`src/rtl/cfg_shiftreg_if.sv`:
```
// Bundle of the serial configuration pins and the decoded outputs of one
// cfg_shiftreg chain stage; clock and reset stay outside as plain ports.
interface cfg_shiftreg_if #(
  parameter int N      = 60,
  parameter int PARITY = 1
);
  localparam int FRAME = N + PARITY;
  localparam int CW    = $clog2(FRAME + 2);

  // Protocol: sdin is taken only on sclk edges where sen is high. latch is
  // acted on only at its rising edge, and that edge wins over a shift in the
  // same cycle. err_clr is level-sensitive and is applied on the next edge.
  logic          sen;
  logic          sdin;
  logic          latch;
  logic          err_clr;
  logic          sdout;
  logic [N-1:0]  cfg_out;
  logic          cfg_valid;
  logic          err_len;
  logic          err_par;
  logic [CW-1:0] bit_cnt;

  modport master (
    output sen, sdin, latch, err_clr,
    input  sdout, cfg_out, cfg_valid, err_len, err_par, bit_cnt
  );

  modport slave (
    input  sen, sdin, latch, err_clr,
    output sdout, cfg_out, cfg_valid, err_len, err_par, bit_cnt
  );
endinterface

```
`src/rtl/cfg_shiftreg.sv`:
```
// Serial configuration chain: shifts in a frame, checks its length and even
// parity on a latch rising edge, and only then updates the shadow register.
module cfg_shiftreg #(
  parameter int           N         = 60,
  parameter int           PARITY    = 1,
  parameter int           MSB_FIRST = 1,
  parameter logic [N-1:0] RESET_VAL = '0
) (
  input logic           sclk,
  input logic           rst_n,
  cfg_shiftreg_if.slave bus
);
  localparam int FRAME = N + PARITY;
  localparam int CW    = $clog2(FRAME + 2);
  localparam logic [CW-1:0] CNT_FRAME = CW'(FRAME);
  localparam logic [CW-1:0] CNT_SAT   = CW'(FRAME + 1);

  logic [FRAME-1:0] sr_q, sr_d;
  logic [N-1:0]     cfg_q, cfg_d;
  logic [CW-1:0]    cnt_q, cnt_d;
  logic             valid_q, valid_d;
  logic             err_len_q, err_len_d;
  logic             err_par_q, err_par_d;
  logic             latch_prev_q;

  logic [FRAME-1:0] sr_shifted;
  logic [N-1:0]     frame_data;
  logic             sdout_w;
  logic             latch_ev;
  logic             shift_en;
  logic             len_ok;
  logic             par_ok;
  logic             load;

  // Shift direction decides where the first bit ends up and which end of the
  // chain feeds the next stage; the parity bit sits at the entry end.
  generate
    if (MSB_FIRST != 0) begin : g_msb_first
      assign sr_shifted = {sr_q[FRAME-2:0], bus.sdin};
      assign sdout_w    = sr_q[FRAME-1];
      assign frame_data = sr_q[FRAME-1:PARITY];
    end else begin : g_lsb_first
      assign sr_shifted = {bus.sdin, sr_q[FRAME-1:1]};
      assign sdout_w    = sr_q[0];
      assign frame_data = sr_q[N-1:0];
    end
  endgenerate

  always_comb begin
    latch_ev = bus.latch & ~latch_prev_q;
    shift_en = bus.sen & ~latch_ev;
    len_ok   = (cnt_q == CNT_FRAME);
    par_ok   = (PARITY == 0) || !(^sr_q);
    load     = latch_ev & len_ok & par_ok;
  end

  // A latch never clears sr so upstream data keeps flowing to sdout.
  always_comb begin
    sr_d = sr_q;
    if (shift_en) begin
      sr_d = sr_shifted;
    end
  end

  always_comb begin
    cnt_d = cnt_q;
    if (latch_ev) begin
      cnt_d = '0;
    end else if (shift_en && (cnt_q != CNT_SAT)) begin
      cnt_d = cnt_q + CW'(1);
    end
  end

  always_comb begin
    cfg_d   = cfg_q;
    valid_d = valid_q;
    if (load) begin
      cfg_d   = frame_data;
      valid_d = 1'b1;
    end
  end

  // Clear first, then set, so a same-cycle error report survives err_clr.
  always_comb begin
    err_len_d = err_len_q;
    err_par_d = err_par_q;
    if (bus.err_clr) begin
      err_len_d = 1'b0;
      err_par_d = 1'b0;
    end
    if (latch_ev && !len_ok) begin
      err_len_d = 1'b1;
    end
    if (latch_ev && len_ok && !par_ok) begin
      err_par_d = 1'b1;
    end
  end

  // latch_prev_q resets high so a latch pin tied high never fires.
  always_ff @(posedge sclk or negedge rst_n) begin
    if (!rst_n) begin
      sr_q         <= '0;
      cfg_q        <= RESET_VAL;
      cnt_q        <= '0;
      valid_q      <= 1'b0;
      err_len_q    <= 1'b0;
      err_par_q    <= 1'b0;
      latch_prev_q <= 1'b1;
    end else begin
      sr_q         <= sr_d;
      cfg_q        <= cfg_d;
      cnt_q        <= cnt_d;
      valid_q      <= valid_d;
      err_len_q    <= err_len_d;
      err_par_q    <= err_par_d;
      latch_prev_q <= bus.latch;
    end
  end

  assign bus.sdout     = sdout_w;
  assign bus.cfg_out   = cfg_q;
  assign bus.cfg_valid = valid_q;
  assign bus.err_len   = err_len_q;
  assign bus.err_par   = err_par_q;
  assign bus.bit_cnt   = cnt_q;
endmodule

```
`src/flat_wrapper.sv`:
```
// flat-port wrapper written by rule: the top's interface ports become plain ports
module cfg_shiftreg_flat 
#(
  parameter int           N         = 60,
  parameter int           PARITY    = 1,
  parameter int           MSB_FIRST = 1,
  parameter logic [N-1:0] RESET_VAL = '0
)
  (sclk, rst_n, bus_sen, bus_sdin, bus_latch, bus_err_clr, bus_sdout, bus_cfg_out, bus_cfg_valid, bus_err_len, bus_err_par, bus_bit_cnt);
  cfg_shiftreg_if #(.N(N), .PARITY(PARITY)) bus_i ();
  input logic sclk;
  input logic rst_n;
  input wire logic [$bits(bus_i.sen)-1:0] bus_sen;
  input wire logic [$bits(bus_i.sdin)-1:0] bus_sdin;
  input wire logic [$bits(bus_i.latch)-1:0] bus_latch;
  input wire logic [$bits(bus_i.err_clr)-1:0] bus_err_clr;
  output wire logic [$bits(bus_i.sdout)-1:0] bus_sdout;
  output wire logic [$bits(bus_i.cfg_out)-1:0] bus_cfg_out;
  output wire logic [$bits(bus_i.cfg_valid)-1:0] bus_cfg_valid;
  output wire logic [$bits(bus_i.err_len)-1:0] bus_err_len;
  output wire logic [$bits(bus_i.err_par)-1:0] bus_err_par;
  output wire logic [$bits(bus_i.bit_cnt)-1:0] bus_bit_cnt;
  assign bus_i.sen = bus_sen;
  assign bus_i.sdin = bus_sdin;
  assign bus_i.latch = bus_latch;
  assign bus_i.err_clr = bus_err_clr;
  assign bus_sdout = bus_i.sdout;
  assign bus_cfg_out = bus_i.cfg_out;
  assign bus_cfg_valid = bus_i.cfg_valid;
  assign bus_err_len = bus_i.err_len;
  assign bus_err_par = bus_i.err_par;
  assign bus_bit_cnt = bus_i.bit_cnt;
  cfg_shiftreg #(.N(N), .PARITY(PARITY), .MSB_FIRST(MSB_FIRST), .RESET_VAL(RESET_VAL)) u_core (.sclk(sclk), .rst_n(rst_n), .bus(bus_i));
endmodule
```
`config.mk`:
```
export PLATFORM = ihp-sg13g2
export DESIGN_NAME = cfg_shiftreg_flat
export DESIGN_NICKNAME = d
export VERILOG_FILES = /design/src/rtl/cfg_shiftreg_if.sv /design/src/rtl/cfg_shiftreg.sv /design/src/flat_wrapper.sv
export SDC_FILE = /design/constraint.sdc
export NUM_CORES = 1
export LEC_CHECK = 0
export BUFFER_PORTS_ARGS = -buffer_cell sg13g2_buf_2
export CAP_MARGIN = 20
export CORE_ASPECT_RATIO = 1.4
export CORE_MARGIN = 20
export CORE_UTILIZATION = 35
export DETAILED_ROUTE_END_ITERATION = 10
export GPL_ROUTABILITY_DRIVEN = 0
export PLACE_DENSITY = 0.57
export SLEW_MARGIN = 5
export SYNTH_ARGS = -nofsm -noshare
export SYNTH_HDL_FRONTEND = slang
export SYNTH_SLANG_ARGS = --single-unit
```
`constraint.sdc`:
```
create_clock -name sclk -period 1.6 [get_ports sclk]
set_clock_uncertainty 0.2 [all_clocks]
set_input_delay 0 -clock sclk [delete_from_list [all_inputs] [get_ports sclk]]
set_output_delay 0 -clock sclk [all_outputs]
set_load 0.02 [all_outputs]
```
After elaboration in Yosys (flattened, before gate mapping)
Index checks and enable logic that the tools add are counted.
- bits in registers: 131
- latch bits: 0
- bits in writable memories: 0
- bits in read-only memories: 0
- input bits: 6
- output and inout port bits: 70
- logic and storage cells: 31
- memories kept: 0
- add/subtract/negate cells: 1
- $mul: 0
- divide/modulo/power cells: 0
- order comparisons: 0
- eq/ne operators: 2
- shift-type cells: 0
- mux-type cells: 5
- bitwise logic cells: 6
- reduce and logical (&&, ||, !) cells: 10
- operator list (operator ; count):
    parity 61 bit ; 1
    two-way mux 6 bit ; 2
    adder 6 x 1 -> 6 bit (second input constant) ; 1
    equality test 6 bit (second input constant) ; 1
    inequality test 6 bit (second input constant) ; 1
    nonzero test 2 bit ; 3
    AND 1 bit ; 4
    logical AND 1 bit ; 4
    two-way mux 1 bit ; 3
    logical NOT 1 bit ; 2
    inverter 1 bit ; 2

Depth between registers and ports, before layout
Gate-level depths: netlist (run 1).
- depth after elaboration: 7
- mapped depth: 10
- depth with buffers taken out: 8

Least setup slack after synthesis (run 1)
No wires, ideal clock.
- kind: register to register
- start point: reg u_core.sr_q[60]
- end point: reg u_core.cfg_q[0], in the netlist u_core.bus.cfg_out[0]
- library setup time: 119 ps
- data arrival time: 1379 ps
- required time: 1281 ps
- path slack: -98 ps
- cell stages (with the launch flop): 11
- buffers on the path: 2
- period minus slack after synthesis: 1698 ps
- path through: dfrbpq_1 > xnor2_1 > xnor2_1 > xnor2_1 > xnor2_1 > xnor2_1 > xnor2_1 > nand3_1 > buf_8 > buf_16 > mux2_1
- word-level cells in the longest chain between the ends: 3
- ends and longest elaborated chain (what ; RTL line ; source):
    start, declared ; cfg_shiftreg.sv:18 ; logic [FRAME-1:0] sr_q, sr_d;
    start signal, assigned ; cfg_shiftreg.sv:110 ; sr_q <= sr_d;
    parity 61 bit ; cfg_shiftreg.sv:53 ; par_ok = (PARITY == 0) || !(^sr_q);
    logical NOT 1 bit ; cfg_shiftreg.sv:53 ;
    AND 1 bit ; cfg_shiftreg.sv:54 ; load = latch_ev & len_ok & par_ok;
    end signal, assigned ; cfg_shiftreg.sv:111 ; cfg_q <= cfg_d;
    end, declared ; cfg_shiftreg.sv:19 ; logic [N-1:0] cfg_q, cfg_d;
No other way between the ends.
A chain may end at the register's enable or synchronous reset.

Final worst setup path (run 1)
- start point: reg u_core.sr_q[28]
- end point: reg u_core.cfg_q[51], in the netlist u_core.bus.cfg_out[51]
Same word-level chain as after synthesis.

==> flow_summary.ini, run 1 <==
[layout]
area_growth_pct = 32.3
multi_input_area_mm2 = 0.00337
final_cells = 601
final_util_pct = 47.7
layout-drive-gt1-share_pct = 25.6
seq_area_mm2 = 0.00642
fin_area_mm2 = 0.0134
diodes = 0
mostFrequentLayoutCells = 127 x dfrbpq_1, 121 x mux2_1, 92 x buf_1, 80 x buf_2, 53 x xnor2_1
nets = 605
fillCellCount = 1584
layout_commonest_cell = dfrbpq_1

[critical_path]
endpoint = u_core.bus.cfg_out[51]
worstSetupPathType = flip-flop to flip-flop
crit_top_cell = xnor2_1
crit_fanout = 6
max_stage_delay_ns = 0.18
r2r_end = u_core.bus.cfg_out[51]
cp.arrival_ns = 1.94
critPathLaunch = u_core.sr_q[28]
slowest_stage = dfrbpq_1
crit_path_start_kind = flip-flop
critPathCaptureType = flip-flop
reg2reg_depth = 11
r2r_setup_slack_ns = -0.29
worstPathRequired_ns = 1.65
rr_startpoint = u_core.sr_q[28]
worstPathCellList = xor2_1, xnor2_1, xnor2_1, xnor2_1, xnor2_1, xnor2_1, nand3_1, buf_4, buf_8, buf_8, mux2_1

[synth]
synthDistinctLibCells = 19
synth_fp_nets = 368
ys_ff_latch = 131
syn_avg_cell_area_um2 = 28.1
yosysTopAreaCell = dfrbpq_1
netlist_area_mm2 = 0.0102
synth_top_area_share_pct = 63.1
ys_warn_count = 1
netlist_top_cells_area = dfrbpq_1 63%, mux2_1 22%, xnor2_1 7.6%
yosysSeqAreaShare_pct = 63.1
synthCells = 362

[sta]
timing.final.ws_setup_ns = -0.286
period_minus_slack_ns = 1.89
fin_crit_sh_pct = 118
fanout_violations = 1
max_slew_margin_pct = 82.8
hold_viol = 0
fmax_mhz = 530
whs_ns = 0.0530
fin_tns_setup_ns = -16.46
worstMarginPinSlew_ns = 0.431
setup_viol = 61
slew_violations = 0
rsz0062_at_grt = yes

[power_and_ir_drop]
total_power_mw = 10.9
ir_drop_v = 0.0162
p_leak_nw = 1030
p_per_area_mw_per_mm2 = 812

[global_routing]
grt_pass1_wl_um = 27400
antenna_found_initial = 0
grt-ovfl-total = 0
grt_max_degree = 17
grt_pass1_vias = 3946
grt_usage_pct = 5.54

[drt]
firstDrtPassIters = 4
drc_errors = 0
vias = 3357
antenna_left = 0
drt_iter0_markers = 78
routedWlPerCell_um = 29.0
via_per_inst = 5.59
drt_wl_total_um = 17400

[clock_tree]
cts_buffer_depth = 3
cts_buffers = 49
cts-root-buf = buf_8
clock_latency_ns = 0.37
cts_tree = built
h-tree-depth = 5
clkSlewWorstSetupHoldPaths_ns = 0.02
cts.sinks = 131

[placement]
port_buffers = 75
dp_cells = 532
placed_cell_area_mm2 = 0.0115
pre_cts_slack_ns = -0.408
dpl.hpwl_um = 13100

[die]
tap_cells = 0
start_util_pct = 36.0
rows = 52
dieWidth_um = 184
fp.dieH_um = 242
core_mm2 = 0.0282
io_pins = 76
dieArea_mm2 = 0.0445

[run]
cap_violations = 0

[run_status]
violations = fanout limit, setup timing
status = finished with violations

[hold_path]
hold_class = input port to flip-flop
cells by family after synthesis:
logic type      after synthesis  synth area share [%]
buf+inv                      18                  3.66
flops                       131                  63.1
compound gates                4                 0.357
mux                         121                  21.6
xor+xnor                     65                  9.28
simple gates                 23                  1.95
critical path, delay by kind of cell, from the launching register on:
kind / cells / cell delay, ns
mux: 1 / 0.13
simple gates: 1 / 0.13
xor+xnor: 6 / 0.83
buf+inv: 3 / 0.29
flops: 1 / 0.18
registers in the layout, indices dropped and copies added, names as in the netlist:
name / cells
u_core.bus.bit_cnt: 6
u_core.bus.cfg_out: 60
u_core.bus.cfg_valid: 1
u_core.bus.err_len: 1
u_core.bus.err_par: 1
u_core.latch_prev_q: 1
u_core.sr_q: 61
synth_stat cells (all sizes together):
cell and number:
nand2b 4, and2 1, xnor2 53, a21oi 1, buf 15, nand2 6
dfrbpq 131, nor2b 1, xor2 12, mux2 121, nand4 2, nand3 2
nor2 6, o21ai 3, inv 3, nor3 1
power by group:
group / switching, mW / total [mW] / internal [mW]
registers: 0.114 / 4.94 / 4.83
clock network: 1.19 / 4.16 / 2.97
logic: 0.840 / 1.82 / 0.983
cell type report:
cell class                 count  share of cell area, %
sequential                   131                   47.8
multi-input combinational    213                   25.1
timing repair buffer         201                   15.6
clock buffer                  50                   11.2
clock inverter                 3                  0.121
inverter                       3                  0.121
worst min-delay path by stage:
| stage | endpoint | slack (ns) | startpoint | depth (start not counted) |
|---|---|---|---|---|
| floorplan | u_core.latch_prev_q | -0.15 | bus_latch | 1 |
| detailed placement | u_core.latch_prev_q | -0.07 | bus_latch | 2 |
| global placement | u_core.latch_prev_q | -0.07 | bus_latch | 2 |
| finish | u_core.bus.bit_cnt[0] | 0.05 | bus_sen | 4 |
| global route | u_core.bus.bit_cnt[0] | 0.03 | bus_sen | 4 |
| CTS | u_core.sr_q[35] | 0.04 | rst_n | 2 |
layer usage:
layer / wire length, um / vias up / global-route usage (%)
Metal2: 9650 / 1506 / 14.0
Metal3: 7650 / 11 / 8.74
Metal4: 147 / 0 / 0
Metal5: 0 / - / 0
Metal1: - / 1840 / -
what timing repair did:
item                                    in CTS  in global routing
pin swaps                                    6                  3
setup buffers                                3                  4
hold buffers                                10                  0
resized for setup                           15                  5
endpoints found under the setup margin      61                 62
endpoints found under the hold margin       37                  0
No activity file was read; power rests on OpenSTA's default activity.
==> run 2: changes to the inputs <==
Settings changed: ABC_AREA set to 1, CORE_ASPECT_RATIO 1.4 to 2, PLACE_DENSITY 0.57 to 0.56.
==> flow_summary.ini, run 2 <==
[run_status]
status = finished with violations
violations = fanout limit, setup timing

[synth]
synthDistinctLibCells = 20
netlist_top_cells_area = dfrbpq_1 55%, mux2_1 8.8%, nand2_1 8.4%
syn_avg_cell_area_um2 = 19.6
ys_ff_latch = 131
synthFlopType = dfrbpq_1
synth_fp_nets = 604
synth_top_area_share_pct = 54.8
synth.most_common_cell = nand2_1
synthCells = 598
ys_top_cells_by_count = 135 x nand2_1, 131 x dfrbpq_1, 62 x nand2_2, 60 x nand4_1, 57 x mux2_1
netlist_area_mm2 = 0.0117
yosysTopAreaCell = dfrbpq_1
ys_warn_count = 1
yosysSeqAreaShare_pct = 54.8

[layout]
mostFrequentLayoutCells = 122 x dfrbpq_1, 108 x nand2_1, 106 x buf_1, 94 x buf_2, 89 x nand2_2
diodes = 0
final_cells = 861
fin_area_mm2 = 0.0156
top_register = u_core.sr_q
nets = 861
area_growth_pct = 33.5
layout_commonest_cell = dfrbpq_1
final_util_pct = 47.8
largest_reg_flops = 61
layout-drive-gt1-share_pct = 32.4

[die]
start_util_pct = 35.8
fp.dieH_um = 299
io_pins = 76
core_mm2 = 0.0327
dieArea_mm2 = 0.0506
dieWidth_um = 169
rows = 67
tap_cells = 0

[placement]
dp_cells = 789
port_buffers = 75
pre_cts_slack_ns = -0.336
placed_cell_area_mm2 = 0.0135
dpl.hpwl_um = 17200

[run]
cap_violations = 0

[clock_tree]
clock_latency_ns = 0.37
cts_buffer_depth = 3
cts.sinks = 131
cts-root-buf = buf_8
cts_buffers = 49
cts_tree = built
clkSlewWorstSetupHoldPaths_ns = 0.03
h-tree-depth = 5

[global_routing]
grt-ovfl-total = 0
grt_max_degree = 17
grt_pass1_wl_um = 35100
grt_usage_pct = 6.16
antenna_found_initial = 0
grt_pass1_vias = 5187

[critical_path]
cp.arrival_ns = 1.82
r2r_end = u_core.bus.cfg_out[35]
reg2reg_depth = 13
critPathCaptureType = flip-flop
worstPathRequired_ns = 1.64
crit_path_start_kind = flip-flop
crit_fanout = 8
rr_startpoint = u_core.sr_q[41]
worstSetupPathType = flip-flop to flip-flop
r2r_setup_slack_ns = -0.18

[drt]
drt_wl_total_um = 22600
via_per_inst = 5.70
routedWlPerCell_um = 26.3
antenna_left = 0
firstDrtPassIters = 4
vias = 4909
drc_errors = 0
drt_iter0_markers = 217

[sta]
max_slew_margin_pct = 84.8
slew_violations = 0
fmax_mhz = 562
fin_crit_sh_pct = 111
timing.final.ws_setup_ns = -0.179
rsz0062_at_grt = yes
period_minus_slack_ns = 1.78
worstMarginPinSlew_ns = 0.382
fanout_violations = 1
hold_viol = 0
setup_viol = 62

[hold_path]
hold_class = input port to flip-flop
hp-start = bus_sen
whs_endpoint = u_core.bus.bit_cnt[1]
min_path_cells = 4

[power_and_ir_drop]
p_per_area_mw_per_mm2 = 973
p_leak_nw = 1190
ir_drop_v = 0.0698
total_power_mw = 15.2
run 2: cell count changes in the layout (fill, tap and decap cells not counted), moves of 6 or more:
cell,before,now
nand2_1,6,108
nand2_2,0,89
mux2_1,121,57
nand4_1,2,60
buf_1,92,106
buf_2,80,94
xor2_1,12,24
buf_8,45,54
inv_1,6,15
nor3_1,0,6
run 2: stage by stage:
step	TNS (ns)	hold slack, ns
6_report	-9.56	0.0341
5_1_grt	-18.52	0.0166
4_1_cts	-10.11	0.00281
3_5_place_dp	-11.86	-0.0746
3_3_place_gp	-7.17	-0.0798
2_1_floorplan	-0.562	-0.149
run 2: critical path: stages, from the launching register on:
cell      delay (ns)
dfrbpq_2        0.18
xor2_1          0.19
xnor2_1         0.16
xnor2_1         0.15
nand2_1         0.09
nand2_2         0.05
xnor2_1         0.10
nand2_2         0.09
nand3_1         0.06
buf_4           0.12
buf_16          0.09
buf_16          0.07
nand2_2         0.05
nand2_2         0.04
run 2: layout make-up:
type	instances	area (um^2)
Clock buffer	54	1540
Timing Repair Buffer	241	2770
Fill cell	1871	17100
Multi-Input combinational cell	420	4810
Sequential cell	131	6430
Inverter	12	65.3
Clock inverter	3	16.3
run 2: layer usage:
layer	wire [um]	up-vias	track usage (%)
Metal4	399	0	0.108
Metal3	8170	60	7.74
Metal1	-	2633	-
Metal5	0	-	0
Metal2	14100	2216	18.0
run 2: worst max path at each step:
stage	start	to	slack, ns	depth (start not counted)
2_1_floorplan	u_core.sr_q[7]	u_core.bus.cfg_out[0]	-0.01	13
3_3_place_gp	u_core.sr_q[7]	u_core.bus.cfg_out[31]	-0.15	11
3_5_place_dp	u_core.sr_q[6]	u_core.bus.cfg_out[24]	-0.34	12
4_1_cts	u_core.sr_q[40]	u_core.bus.cfg_out[19]	-0.18	13
5_1_grt	u_core.sr_q[41]	u_core.bus.cfg_out[35]	-0.32	13
6_report	u_core.sr_q[41]	u_core.bus.cfg_out[35]	-0.18	13
run 2: logic make-up (layout without fill, tap and decap cells):
| logic type | after synthesis | in the layout | synth area share (%) |
|---|---|---|---|
| xor+xnor | 77 | 77 | 9.55 |
| buf+inv | 47 | 310 | 4.96 |
| flops | 131 | 131 | 54.8 |
| compound gates | 10 | 10 | 0.775 |
| simple gates | 276 | 276 | 21.1 |
| mux | 57 | 57 | 8.83 |
run 2: power by group:
group          internal, mW  switching [mW]  total (mW)
logic                  2.88            3.09        5.97
clock network          3.00            1.23        4.23
registers              4.85           0.148        5.00
total                  10.7            4.47        15.2
run 2: what timing repair did:
| item | CTS | global route |
|---|---|---|
| endpoints found under the hold margin | 37 | 1 |
| hold buffers | 7 | 1 |
| endpoints found under the setup margin | 62 | 62 |
| resized for setup | 33 | 24 |
| setup buffers | 5 | 4 |
| pin swaps | 10 | 7 |
